--- config.mk ---
export PLATFORM = ihp-sg13g2
export DESIGN_NAME = eco_sweep_ctrl
export DESIGN_NICKNAME = d
export VERILOG_FILES = /design/src/rtl/eco_sweep_ctrl.sv
export SDC_FILE = /design/constraint.sdc
export NUM_CORES = 1
export LEC_CHECK = 0
export CORE_MARGIN = 20
export CORE_UTILIZATION = 55
export CTS_CLUSTER_SIZE = 8
export DETAILED_ROUTE_END_ITERATION = 8
export DONT_BUFFER_PORTS = 1
export GPL_ROUTABILITY_DRIVEN = 0
export PLACE_DENSITY = 0.74
export SLEW_MARGIN = 20
export SYNTH_ARGS = -nofsm -noshare
export SYNTH_HDL_FRONTEND = slang
export SYNTH_SLANG_ARGS = --single-unit
--- constraint.sdc ---
create_clock -name clk -period 1.9 [get_ports clk]
set_input_delay 0.38 -clock clk [delete_from_list [all_inputs] [get_ports clk]]
set_output_delay 0.38 -clock clk [all_outputs]
set_load 0.1 [all_outputs]
--- src/rtl/eco_sweep_ctrl.sv ---
// Exhaustive {b,a} sweep comparing a patched netlist against its golden twin.
// Optional ECO_SWEEP_STOP_ON_FAIL_EN ends the sweep at the first mismatch.
module eco_sweep_ctrl #(
    parameter int DW     = 4,
    parameter int SETTLE = 1
) (
    input  logic            clk,
    input  logic            rst_n,
    input  logic            start,
    output logic [DW-1:0]   a_out,
    output logic [DW-1:0]   b_out,
    input  logic [DW-1:0]   y_impl,
    input  logic [DW-1:0]   y_gold,
    output logic            busy,
    output logic            done,
    output logic            pass,
    output logic [2*DW:0]   mismatch_cnt,
    output logic [2*DW-1:0] first_fail_vec,
    output logic [DW-1:0]   first_fail_xor
);

    localparam int VW = 2 * DW;
    localparam int MW = 2 * DW + 1;
    localparam int CW = (SETTLE < 1) ? 1 : $clog2(SETTLE + 1);

    localparam logic [1:0] S_IDLE   = 2'd0;
    localparam logic [1:0] S_SETTLE = 2'd1;
    localparam logic [1:0] S_SAMPLE = 2'd2;
    localparam logic [1:0] S_DONE   = 2'd3;
    // State entered after driving a new vector.
    localparam logic [1:0] S_RUN = (SETTLE > 0) ? S_SETTLE : S_SAMPLE;

    logic [1:0]    state_q, state_d;
    logic [VW-1:0] vec_q, vec_d;
    logic [CW-1:0] cnt_q, cnt_d;
    logic [MW-1:0] mcnt_q, mcnt_d;
    logic [VW-1:0] ffv_q, ffv_d;
    logic [DW-1:0] ffx_q, ffx_d;
    logic          pass_q, pass_d;

    logic mism;
    logic last;
    logic end_now;

    assign mism = (y_impl != y_gold);
    assign last = &vec_q;
`ifdef ECO_SWEEP_STOP_ON_FAIL_EN
    assign end_now = last | mism;
`else
    assign end_now = last;
`endif

    always_comb begin
        state_d = state_q;
        vec_d   = vec_q;
        cnt_d   = cnt_q;
        mcnt_d  = mcnt_q;
        ffv_d   = ffv_q;
        ffx_d   = ffx_q;
        pass_d  = pass_q;
        unique case (state_q)
            S_IDLE: begin
                if (start) begin
                    vec_d   = '0;
                    mcnt_d  = '0;
                    ffv_d   = '0;
                    ffx_d   = '0;
                    pass_d  = 1'b0;
                    cnt_d   = CW'(SETTLE);
                    state_d = S_RUN;
                end
            end
            S_SETTLE: begin
                if (cnt_q <= CW'(1)) begin
                    state_d = S_SAMPLE;
                end else begin
                    cnt_d = cnt_q - CW'(1);
                end
            end
            S_SAMPLE: begin
                if (mism) begin
                    mcnt_d = mcnt_q + MW'(1);
                    if (mcnt_q == '0) begin
                        ffv_d = vec_q;
                        ffx_d = y_impl ^ y_gold;
                    end
                end
                if (end_now) begin
                    state_d = S_DONE;
                end else begin
                    vec_d   = vec_q + VW'(1);
                    cnt_d   = CW'(SETTLE);
                    state_d = S_RUN;
                end
            end
            S_DONE: begin
                pass_d  = (mcnt_q == '0);
                state_d = S_IDLE;
            end
            default: state_d = S_IDLE;
        endcase
    end

    always_ff @(posedge clk or negedge rst_n) begin
        if (!rst_n) begin
            state_q <= S_IDLE;
            vec_q   <= '0;
            cnt_q   <= '0;
            mcnt_q  <= '0;
            ffv_q   <= '0;
            ffx_q   <= '0;
            pass_q  <= 1'b0;
        end else begin
            state_q <= state_d;
            vec_q   <= vec_d;
            cnt_q   <= cnt_d;
            mcnt_q  <= mcnt_d;
            ffv_q   <= ffv_d;
            ffx_q   <= ffx_d;
            pass_q  <= pass_d;
        end
    end

    assign a_out          = vec_q[DW-1:0];
    assign b_out          = vec_q[VW-1:DW];
    assign busy           = (state_q != S_IDLE);
    assign done           = (state_q == S_DONE);
    assign pass           = pass_q;
    assign mismatch_cnt   = mcnt_q;
    assign first_fail_vec = ffv_q;
    assign first_fail_xor = ffx_q;

endmodule

* Word level (Yosys, flattened, before mapping)
Cells that the tools add are included.
W data, S select, Z words.
** Storage, ports and cells
- Bits in registers :: 32
- Bits of input ports :: 11
- Output and inout bits :: 32
- Logic and storage cells :: 45
** Cells by class
- Add/subtract/negate cells :: 2
- Equal/unequal tests :: 8
- Multiplexer cells :: 18
- Bitwise gates (word level) :: 1
- Reduce and logical (&&, ||, !) cells :: 10
** Operator list (number)
- $mux W8 :: 4
- $pmux W8 S2 :: 2
- $mux W9 :: 2
- $pmux W9 S2 :: 1
- $mux W4 :: 3
- $add A9 B1 Y9 const B :: 1
- $logic_not A9 Y1 :: 1
- $add A8 B1 Y8 const B :: 1
- $ne A2 B2 Y1 const B :: 4
- $pmux W2 S4 :: 1
- $pmux W4 S2 :: 1
- $reduce_and A8 Y1 :: 1
- $reduce_and A3 Y1 :: 2
- $reduce_bool A2 Y1 :: 3
- $eq A2 B2 Y1 const B :: 2
- $mux W2 :: 2
- $ne A4 B4 Y1 :: 1
- $reduce_and A4 Y1 :: 1
- $xor A4 B4 Y4 :: 1
- $eq A2 B1 Y1 const B :: 1
- $logic_not A2 Y1 :: 1
- $pmux W1 S2 :: 1
- $reduce_and A2 Y1 :: 1
- $mux W1 :: 1

* Logic depth before layout (Yosys ltp)
Gate-level depths: netlist of run 1.
- Depth after elaboration :: 4
- Mapped depth :: 7
- Mapped depth without buffers :: 6

* Worst setup path after synthesis of run 1
Ideal clock, no wire load.
- Path kind :: flip-flop to flip-flop
- Start point :: reg mcnt_q[0] (netlist: mismatch_cnt[0])
- End point :: reg mcnt_q[7] (netlist: mismatch_cnt[7])
- Library setup time :: 122 ps
- Arrival :: 1277 ps
- Required time :: 1778 ps
- Slack :: 501 ps
- Cell stages (with the launch flop) :: 6
- Buffers on the path :: 0
- Clock period less this slack :: 1399 ps
- Cell sequence :: dfrbpq_1 nand4_1 nor4_1 o21ai_1 nor2_1 mux2_1
** Between the ends
- Longest elaborated chain between the ends :: 3
** RTL lines
- start, declared :: RTL line 36 : logic [MW-1:0] mcnt_q, mcnt_d;
- start signal, assigned :: RTL line 117 : mcnt_q <= mcnt_d;
- $add A9 B1 Y9 :: RTL line 82 : mcnt_d = mcnt_q + MW'(1);
- $mux W9 :: RTL line 81 : if (mism) begin
- $pmux W9 S2 :: RTL line 61 : unique case (state_q)
No other way between the ends. The select of a mux whose other input is x is not followed.
A chain may end at the register's enable or synchronous reset.

* Final worst setup path of run 1
- Start point :: reg state_q[1]
- End point :: reg ffv_q[5] (netlist: first_fail_vec[5])
** Between the ends
- Longest elaborated chain between the ends :: 3
- Elaborated cells on any way between the ends :: 8
- Classes of those cells :: eq/ne: 4; mux: 1; reduce/logical: 3
** RTL lines
- start, declared :: RTL line 33 : logic [1:0] state_q, state_d;
- start signal, assigned :: RTL line 114 : state_q <= state_d;
- $eq A2 B2 Y1 or $logic_not A2 Y1 (tied branches)
- $ne A2 B2 Y1 (no line) or $reduce_bool A2 Y1 (tied branches)
- $reduce_and A4 Y1 (no line)
- end signal, assigned :: RTL line 118 : ffv_q <= ffv_d;
- end, declared :: RTL line 37 : logic [VW-1:0] ffv_q, ffv_d;
Several ways; a longest one is shown, not always the timed one.

==> results of run 1 <==
-- placed cells by master, fill, tap and decap left out --
master,synthesis,layout
mux2_1,3,3
nand2_1,12,12
xor2_1,2,2
or3_2,2,2
and2_1,1,1
nor2_1,15,15
and4_1,4,4
o21ai_1,19,19
a221oi_1,1,1
nand3_1,12,12
inv_1,11,11
inv_2,1,1
dfrbpq_1,32,32
and3_1,2,2
or2_1,2,2
or3_1,1,1
buf_4,1,9
nor3_1,6,6
buf_1,1,24
a21oi_1,15,15
a21o_1,8,8
xnor2_1,5,5
nor2b_1,4,4
nor4_1,2,2
nand3b_1,1,1
nor2_2,1,1
nand4_1,4,4
-- state kept, by name, summed over array words and instances (netlist names) --
signal and cells:
first_fail_vec 8, state_q 2, first_fail_xor 4, pass 1
vec_q 8, mismatch_cnt 9
-- report_power, final --
| group | switching, mW | total [mW] | internal, mW |
|---|---|---|---|
| Combinational | 0.472 | 0.593 | 0.121 |
| Sequential | 0.261 | 1.35 | 1.09 |
| Clock | 0.153 | 0.326 | 0.173 |
| Total | 0.886 | 2.27 | 1.38 |
-- final timing paths --
path                                 start                 to  slack, ns  cells past startpoint
setup / recovery                state_q[1]  first_fail_vec[5]       0.49                      4
hold / removal                       rst_n  first_fail_xor[0]       0.26                      0
setup reg to reg                state_q[1]  first_fail_vec[5]       0.49                      4
hold reg to reg            mismatch_cnt[4]    mismatch_cnt[4]       0.36                      2
max in group asynchronous            rst_n    mismatch_cnt[6]       1.61                      0
min in group clk           mismatch_cnt[4]    mismatch_cnt[4]       0.36                      2
-- per-stage QoR --
step	setup slack (ns)	hold WS, ns	instances	cell area (µm²)	utilization, %
4_1_cts	0.518	0.266	199	3160	64.4
3_5_place_dp	0.352	0.345	190	3030	61.8
2_1_floorplan	0.501	0.337	169	2880	-
3_3_place_gp	0.456	0.329	190	3030	61.8
6_report	0.489	0.257	199	3160	64.4
5_1_grt	0.381	0.246	199	3160	64.4
-- per-layer routing --
layer	up-vias	share of wire, %	track usage, %
Metal3	17	48	10.9
Metal5	-	0	0
Metal4	0	1.7	0
Metal1	682	-	-
Metal2	617	50	17.0
-- cell usage after synthesis, drive strengths merged --
cell	n	area share, %
a21oi	15	4.7
o21ai	19	6.0
nor2	16	4.2
xor2	2	1.0
dfrbpq	32	54
buf	3	1.1
nand3b	1	0.44
or2	2	0.63
and3	2	0.88
inv	12	2.3
and2	1	0.31
nand4	4	1.5
mux2	3	1.9
nor2b	4	1.3
and4	4	2.0
a21o	8	3.5
nand2	12	3.0
nor4	2	0.76
nor3	6	1.9
a221oi	1	0.50
or3	3	1.4
xnor2	5	2.5
nand3	12	3.8
-- cell type report --
class	count	area (µm²)
Fill cell	244	1740
Timing Repair Buffer	24	174
Clock buffer	9	131
Sequential cell	32	1570
Multi-Input combinational cell	122	1220
Inverter	12	67.1
-- worst max-delay path, cell delays in order, from the launching register on --
cell,delay (ns)
dfrbpq_1,0.26
nor2b_1,0.32
a21oi_1,0.27
a21oi_1,0.27
a21o_1,0.16
-- cells by family after synthesis --
group / count (synthesis) / synth area share [%]
simple gates: 69 / 22.1
mux: 3 / 1.89
xor+xnor: 7 / 3.52
buf+inv: 15 / 3.40
compound gates: 43 / 14.7
flops: 32 / 54.4
==> flow_summary.yaml, run 1 <==
yosys:
  synthesis.nets: 180
  ys_seq_area_share_pct: 54.4
  yosys_warnings: 1
  yosys_register_bits: 32
  yosysUniqueCellTypes: 28
  syn-mean-instance-area_um2: 17.1
  netlist_area_um2: 2880
  synth_cells: 169
clock_tree:
  postCtsHoldBufs: 0
  numCtsBuffers: 9
  cts_resized: 0
  htree_levels: 3
  cts_root_buffer: "buf_4"
  insertion_delay_ns: 0.22
  clock-sinks: 32
  clock_path_buffers: 2
  postCtsSetupBuffers: 0
  cts_tree: "done"
  cts.clk_slew.worst_paths_ns: 0.04
floorplanning:
  io_pins: 43
  core-area_um2: 4900
  dieArea_um2: 12600
  die_x_um: 112
  start_util_pct: 58.9
  taps: 0
  rows: 18
  die_y_um: 112
cells_and_area:
  nets: 212
  antenna_cells: 0
  syn_to_final_growth_pct: 9.50
  layout-drive-gt1-share_pct: 6.53
global_routing:
  grt_pass1_wl_um: 9140
  antenna_found_initial: 0
  grt_start_max_net_pins: 33
  grt_remaining_overflow: 0
  grt_usage_pct: 6.79
  grt_pass1_vias: 1404
flow_run:
  cap_violations: 0
critical_path:
  cp.required_ns: 2.00
  arrival_ns: 1.51
  cp_max_fo: 8
  start_kind: "flop"
  critPathCaptureType: "flop"
  crit_type: "flop to flop"
sta:
  setup_violations: 0
  fin_crit_sh_pct: 74.3
  fin_skew_ns: 0.00571
  fmax_ghz: 0.709
  fin_setup_tns_ns: 0
  min_period_ns: 1.41
  maxSlewViolCount: 0
  rsz0062_at_grt: "no"
  tightest_slew_ns: 0.515
  max_slew_margin_pct: 79.5
  drv_fanout: 0
  hold_viol_final: 0
detailed_routing:
  ant_nets: 0
  drt-initial-drc-count: 80
  vias: 1316
  vias_per_cell: 6.61
  wl_per_cell_um: 28.7
  wl_metal2_um: 2850
  metal4_wirelength_um: 95
  drcViolationCount: 0
  drt-pass1-iter-count: 4
  finalWirelength_um: 5710
  wl_metal3_um: 2760
power_and_ir_drop:
  leakagePower_nw: 124
  finalPower_mw: 2.27
  peakVddDrop_mv: 3.99
  power.density_nw_per_um2: 717
hold_path:
  hp-class: "input pin to async pin"
placed_design:
  hpwl_um: 4370
  portBuffers: 0
status:
  outcome: "complete, no violations"
(Power assumes the default switching activity.)
==> run 2: changes to the inputs <==
--- a/config.mk
+++ b/config.mk
@@ -5,13 +5,14 @@
 export SDC_FILE = /design/constraint.sdc
 export NUM_CORES = 1
 export LEC_CHECK = 0
+export ABC_AREA = 1
 export CORE_MARGIN = 20
 export CORE_UTILIZATION = 55
 export CTS_CLUSTER_SIZE = 8
 export DETAILED_ROUTE_END_ITERATION = 8
 export DONT_BUFFER_PORTS = 1
 export GPL_ROUTABILITY_DRIVEN = 0
-export PLACE_DENSITY = 0.74
+export PLACE_DENSITY = 0.76
 export SLEW_MARGIN = 20
 export SYNTH_ARGS = -nofsm -noshare
 export SYNTH_HDL_FRONTEND = slang
==> constraint.sdc (replaced) <==
create_clock -name clk -period 1.25 [get_ports clk]
set_input_delay 0.25 -clock clk [delete_from_list [all_inputs] [get_ports clk]]
set_output_delay 0.25 -clock clk [all_outputs]
set_load 0.1 [all_outputs]
==> run 2 against run 1 <==
Hold slack got worse by 0.13 ns; clock power rose by 76%; sequential cell count did not move; cell area rose by 11%; register-to-register slack got worse by 0.40 ns; largest cell class unchanged.
==> flow_summary.yaml, run 2 <==
status:
  outcome: "complete, no violations"
yosys:
  yosys_warnings: 1
  synthesis.nets: 210
  synth_most_common_cell: "nand2_1"
  synth_common_cells: "nand2_1 (41), dfrbpq_1 (32), nand3_1 (24)"
  synth_cells: 199
  syn-mean-instance-area_um2: 15.4
  yosys_register_bits: 32
  synth_top_area_share_pct: 51.2
  synth_top_area_cell: "dfrbpq_1"
  yosysUniqueCellTypes: 24
  synthFlopType: "dfrbpq_1"
  netlist_area_um2: 3060
  ys_seq_area_share_pct: 51.2
  synthTopCellsByArea: "dfrbpq_1 (51%), nand2_1 (9.7%), nand2_2 (8.2%)"
power_and_ir_drop:
  peakVddDrop_mv: 16.9
  leakagePower_nw: 130
  power.density_nw_per_um2: 1020
floorplanning:
  start_util_pct: 57.3
  io_pins: 43
  rows: 19
  die_y_um: 115
  core-area_um2: 5340
  taps: 0
  dieArea_um2: 13100
  die_x_um: 115
clock_tree:
  htree_levels: 3
  cts.clk_slew.worst_paths_ns: 0.04
  numCtsBuffers: 9
  cts_root_buffer: "buf_4"
  insertion_delay_ns: 0.22
  postCtsHoldBufs: 0
  clock_path_buffers: 2
  cts_tree: "done"
  clock-sinks: 32
critical_path:
  reg2regPathDepth: 8
  cp_max_fo: 6
  crit_path_top_delay_cell: "dfrbpq_1"
  worstReg2RegEnd: "mismatch_cnt[7]"
  rrSetupSlack_ns: 0.09
  max_stage_delay_ns: 0.19
  crit_type: "flop to flop"
  cp.required_ns: 1.34
  r2r-start: "state_q[0]"
  critPathCaptureType: "flop"
  cp_cell_sequence: "inv_2 -> nand2_2 -> nor2_1 -> nor2b_2 -> nor2_2 -> buf_1 -> nand2_1 -> nor2b_1"
  arrival_ns: 1.25
  start_kind: "flop"
detailed_routing:
  drt-pass1-iter-count: 4
  vias_per_cell: 5.93
  ant_nets: 0
  wl_per_cell_um: 23.7
  drcViolationCount: 0
  vias: 1459
  drt-initial-drc-count: 115
  finalWirelength_um: 5830
cells_and_area:
  final_common_cell: "nand2_1"
  mostFrequentLayoutCells: "nand2_1 (40), buf_1 (30), nand3_1 (24), nand2_2 (24), dfrbpq_1 (20)"
  utilization_pct: 65.4
  nets: 252
  syn_to_final_growth_pct: 14.2
  antenna_cells: 0
  largest_reg_flops: 9
  layout-drive-gt1-share_pct: 27.6
  fillerInstances: 280
flow_run:
  cap_violations: 0
global_routing:
  metal4_usage_pct: 0
  grt_pass1_vias: 1420
  grt_pass1_wl_um: 9160
  grt_usage_pct: 6.52
  gr-usage-metal2_pct: 17.4
  grt-busiest-layer: "Metal2"
  grt_use_metal3_pct: 9.68
  grt_remaining_overflow: 0
  grt_start_max_net_pins: 33
  antenna_found_initial: 0
placed_design:
  portBuffers: 0
  preCtsSetupSlack_ns: 0.0691
  hpwl_um: 4550
hold_path:
  hp-class: "input pin to async pin"
sta:
  max_slew_margin_pct: 81.0
  maxSlewViolCount: 0
  tightest_slew_ns: 0.476
  drv_fanout: 0
  hold_viol_final: 0
  setup_violations: 0
  rsz0062_at_grt: "no"
  fin_ws_ns: 0.0872
  fin_crit_sh_pct: 93.0
  min_period_ns: 1.16
  fin_skew_ns: 0.00637
  fin_setup_tns_ns: 0
  hold_ws_ns: 0.129
  fmax_ghz: 0.860
==> run 2: layout make-up <==
type	instances	area (µm²)	area share, %
clock buffer	16	181	5.19
inverter	20	127	3.63
multi-input combinational	144	1330	37.9
sequential	32	1590	45.5
timing repair buffer	34	272	7.78
==> run 2: critical path: cells and delay by family (launching register included) <==
family	cells	cell delay [ns]
buffers and inverters	2	0.21
and+or+nand+nor	6	0.62
DFF	1	0.19
==> run 2: stage by stage <==
| stage | power (mW) | instance area, µm² | instances |
|---|---|---|---|
| 6_report | 3.57 | 3500 | 246 |
| 4_1_cts | 3.59 | 3480 | 244 |
| 3_5_place_dp | 3.01 | 3300 | 228 |
| 5_1_grt | 3.73 | 3500 | 246 |
| 3_3_place_gp | 2.99 | 3300 | 228 |
| 2_1_floorplan | 2.80 | 3080 | 199 |
==> run 2: cells by family (layout without fill, tap and decap cells) <==
group | Yosys count | in the layout | share of synthesized area, %
flip-flops | 32 | 32 | 51.2
XOR/XNOR | 7 | 7 | 3.32
buffers and inverters | 23 | 70 | 5.63
AO/OA/AOI/OAI | 17 | 17 | 5.09
AND/OR/NAND/NOR | 120 | 120 | 34.8
==> run 2: worst max path at each step <==
stage | to | slack, ns | cells after the start | start
after CTS | mismatch_cnt[7] | 0.06 | 7 | state_q[1]
after detailed placement | mismatch_cnt[8] | 0.07 | 8 | y_gold[2]
after global routing | mismatch_cnt[7] | 0.002 | 8 | state_q[0]
after global placement | mismatch_cnt[7] | 0.1 | 7 | y_impl[3]
final | mismatch_cnt[7] | 0.09 | 8 | state_q[0]
after floorplan | vec_q[6] | 0.00009 | 6 | vec_q[3]
==> run 2: timing repair <==
| item | 4_1_cts | 5_1_grt |
|---|---|---|
| setup buffers | 0 | 2 |
| endpoints found under the hold margin | 0 | 0 |
| gates resized for setup | 0 | 1 |
| setup endpoints to repair | 0 | 16 |
==> run 2: report_power, final <==
group	internal [mW]	total, mW	switching [mW]
sequential	1.66	1.97	0.303
combinational	0.225	1.03	0.809
clock	0.326	0.575	0.249
==> run 2: layer usage <==
layer / up-vias / wire length (µm) / share of wire, %
Metal1: 759 / - / -
Metal2: 667 / 3170 / 54
Metal3: 33 / 2520 / 43
Metal4: 0 / 144 / 2.5
Metal5: - / 0 / 0
==> run 3: changes to the inputs <==
--- a/config.mk
+++ b/config.mk
@@ -7,12 +7,12 @@
 export LEC_CHECK = 0
 export ABC_AREA = 1
 export CORE_MARGIN = 20
-export CORE_UTILIZATION = 55
+export CORE_UTILIZATION = 40
 export CTS_CLUSTER_SIZE = 8
 export DETAILED_ROUTE_END_ITERATION = 8
 export DONT_BUFFER_PORTS = 1
 export GPL_ROUTABILITY_DRIVEN = 0
-export PLACE_DENSITY = 0.76
+export PLACE_DENSITY_LB_ADDON = 0.15
 export SLEW_MARGIN = 20
 export SYNTH_ARGS = -nofsm -noshare
 export SYNTH_HDL_FRONTEND = slang
==> run 3 against run 2 <==
Core utilization decreased by 17 points; die area rose by 24%; first-iteration DRC count shrank 50%; hold slack worse by 0.0068 ns; cell area grew 1.1%; register-to-register slack gained 0.03 ns; sequential cell count is the same; non-clock buffer count up 4; clock power up 1%; largest cell class unchanged; largest power group unchanged.
==> flow_summary.yaml, run 3 (synthesis gave the netlist of run 2 again) <==
critical_path:
  crit_buf_inv: 3
  cp_top_family: "simple AND/OR/NAND/NOR gates"
  cp_max_fo: 5
  reg2regPathDepth: 7
  max_stage_delay_ns: 0.21
  r2r-start: "mismatch_cnt[6]"
  worstReg2RegEnd: "first_fail_xor[1]"
  crit_path_top_delay_cell: "dfrbpq_2"
  cp_cell_sequence: "inv_4 -> nand3b_1 -> nor3_2 -> buf_1 -> buf_1 -> nand3_1 -> nand2_2"
  critPathCaptureType: "flop"
  start_kind: "flop"
  arrival_ns: 1.24
  cp.required_ns: 1.36
  crit_type: "flop to flop"
  critical_path_depth: 7
  critPathMostFrequentCell: "buf_1"
  rrSetupSlack_ns: 0.12
clock_tree:
  cts.clk_slew.worst_paths_ns: 0.04
  insertion_delay_ns: 0.22
  clock_path_buffers: 2
  postCtsHoldBufs: 0
  postCtsSetupBuffers: 0
  cts_tree: "done"
  clock-sinks: 32
  numCtsBuffers: 9
  cts_root_buffer: "buf_4"
  htree_levels: 3
  cts_resized: 0
global_routing:
  grt_start_max_net_pins: 33
  grt_usage_pct: 5.59
  antenna_found_initial: 0
  grt_pass1_wl_um: 9720
  grt_pass1_vias: 1441
  grt_remaining_overflow: 0
power_and_ir_drop:
  power.density_nw_per_um2: 1030
  leakagePower_nw: 242
  peakVddDrop_mv: 15.8
detailed_routing:
  metal4_wirelength_um: 131
  drt-pass1-iter-count: 4
  vias_per_cell: 5.75
  drt-initial-drc-count: 58
  drcViolationCount: 0
  wl_per_cell_um: 24.7
  wl_metal2_um: 3600
  finalWirelength_um: 6170
  ant_nets: 0
  vias: 1437
  wl_metal3_um: 2430
cells_and_area:
  fillerInstances: 449
  layout-drive-gt1-share_pct: 27.6
  largest_reg_flops: 9
  mostFrequentLayoutCells: "nand2_1 (41), buf_1 (32), nand3_1 (24)"
  antenna_cells: 0
  final_common_cell: "nand2_1"
  final_area_um2: 3530
  syn_to_final_growth_pct: 15.4
  instances_no_fill: 250
  nets: 256
placed_design:
  hpwl_um: 4880
  placed_area_um2: 3350
  dp.cells: 234
  portBuffers: 0
floorplanning:
  io_pins: 43
  taps: 0
  core-area_um2: 7220
  dieArea_um2: 16300
  start_util_pct: 42.4
  die_y_um: 128
  rows: 22
  die_x_um: 128
hold_path:
  hp-class: "input pin to async pin"
sta:
  drv_fanout: 0
  fmax_ghz: 0.886
  fin_crit_sh_pct: 90.3
  rsz0062_at_grt: "no"
  setup_violations: 0
  min_period_ns: 1.13
  fin_skew_ns: 0.00261
  tightest_slew_ns: 0.481
  hold_viol_final: 0
  fin_setup_tns_ns: 0
  maxSlewViolCount: 0
  max_slew_margin_pct: 80.8
flow_run:
  cap_violations: 0
status:
  outcome: "complete, no violations"
==> run 3: cell types whose count changed in the layout (fill, tap and decap cells not counted) <==
cell and change:
buf_1 +2, buf_2 +2, buf_4 -1, buf_8 +1, nand2_1 +1, nand2_2 -1
==> run 3: layer usage <==
metal   track usage [%]  share of wire (%)  vias up
Metal5                0                  0        -
Metal4                0                2.1        0
Metal2             15.5                 58      648
Metal3             7.86                 39       25
Metal1                -                  -      764
==> run 3: stage by stage <==
stage / power (mW) / worst slack [ns] / hold slack (ns) / utilization (%)
after global routing: 3.81 / 0.00139 / 0.106 / 48.9
final: 3.64 / 0.122 / 0.122 / 48.9
after floorplan: 2.80 / 0.0000887 / 0.302 / -
after detailed placement: 3.09 / 0.0868 / 0.279 / 46.4
after global placement: 3.07 / 0.142 / 0.276 / 46.4
after CTS: 3.68 / 0.104 / 0.124 / 48.9
==> run 3: report_power, final <==
| group | switching (mW) | internal (mW) |
|---|---|---|
| Sequential | 0.137 | 1.66 |
| Clock | 0.256 | 0.326 |
| Combinational | 0.993 | 0.268 |
==> run 3: final cells by class <==
type,instances,area (µm²),share of cell area (%)
sequential,32,1590,45.0
multi-input combinational,144,1320,37.4
timing repair buffer,38,314,8.88
clock buffer,16,181,5.13
inverter,20,127,3.59
==> run 3: how the worst max path moves through the flow <==
stage / startpoint / end / slack [ns]
after detailed placement: y_gold[2] / first_fail_xor[1] / 0.09
after CTS: mismatch_cnt[7] / first_fail_xor[1] / 0.10
final: mismatch_cnt[6] / first_fail_xor[1] / 0.12
after global placement: y_gold[2] / first_fail_xor[1] / 0.14
after floorplan: vec_q[3] / vec_q[6] / 0.00009
after global routing: state_q[1] / mismatch_cnt[4] / 0.001
==> run 3: worst reg2reg max path, stage delays in order (launching register included) <==
cell and delay, ns:
dfrbpq_2 0.21, inv_4 0.03, nand3b_1 0.10, nor3_2 0.14
buf_1 0.17, buf_1 0.16, nand3_1 0.15, nand2_2 0.06
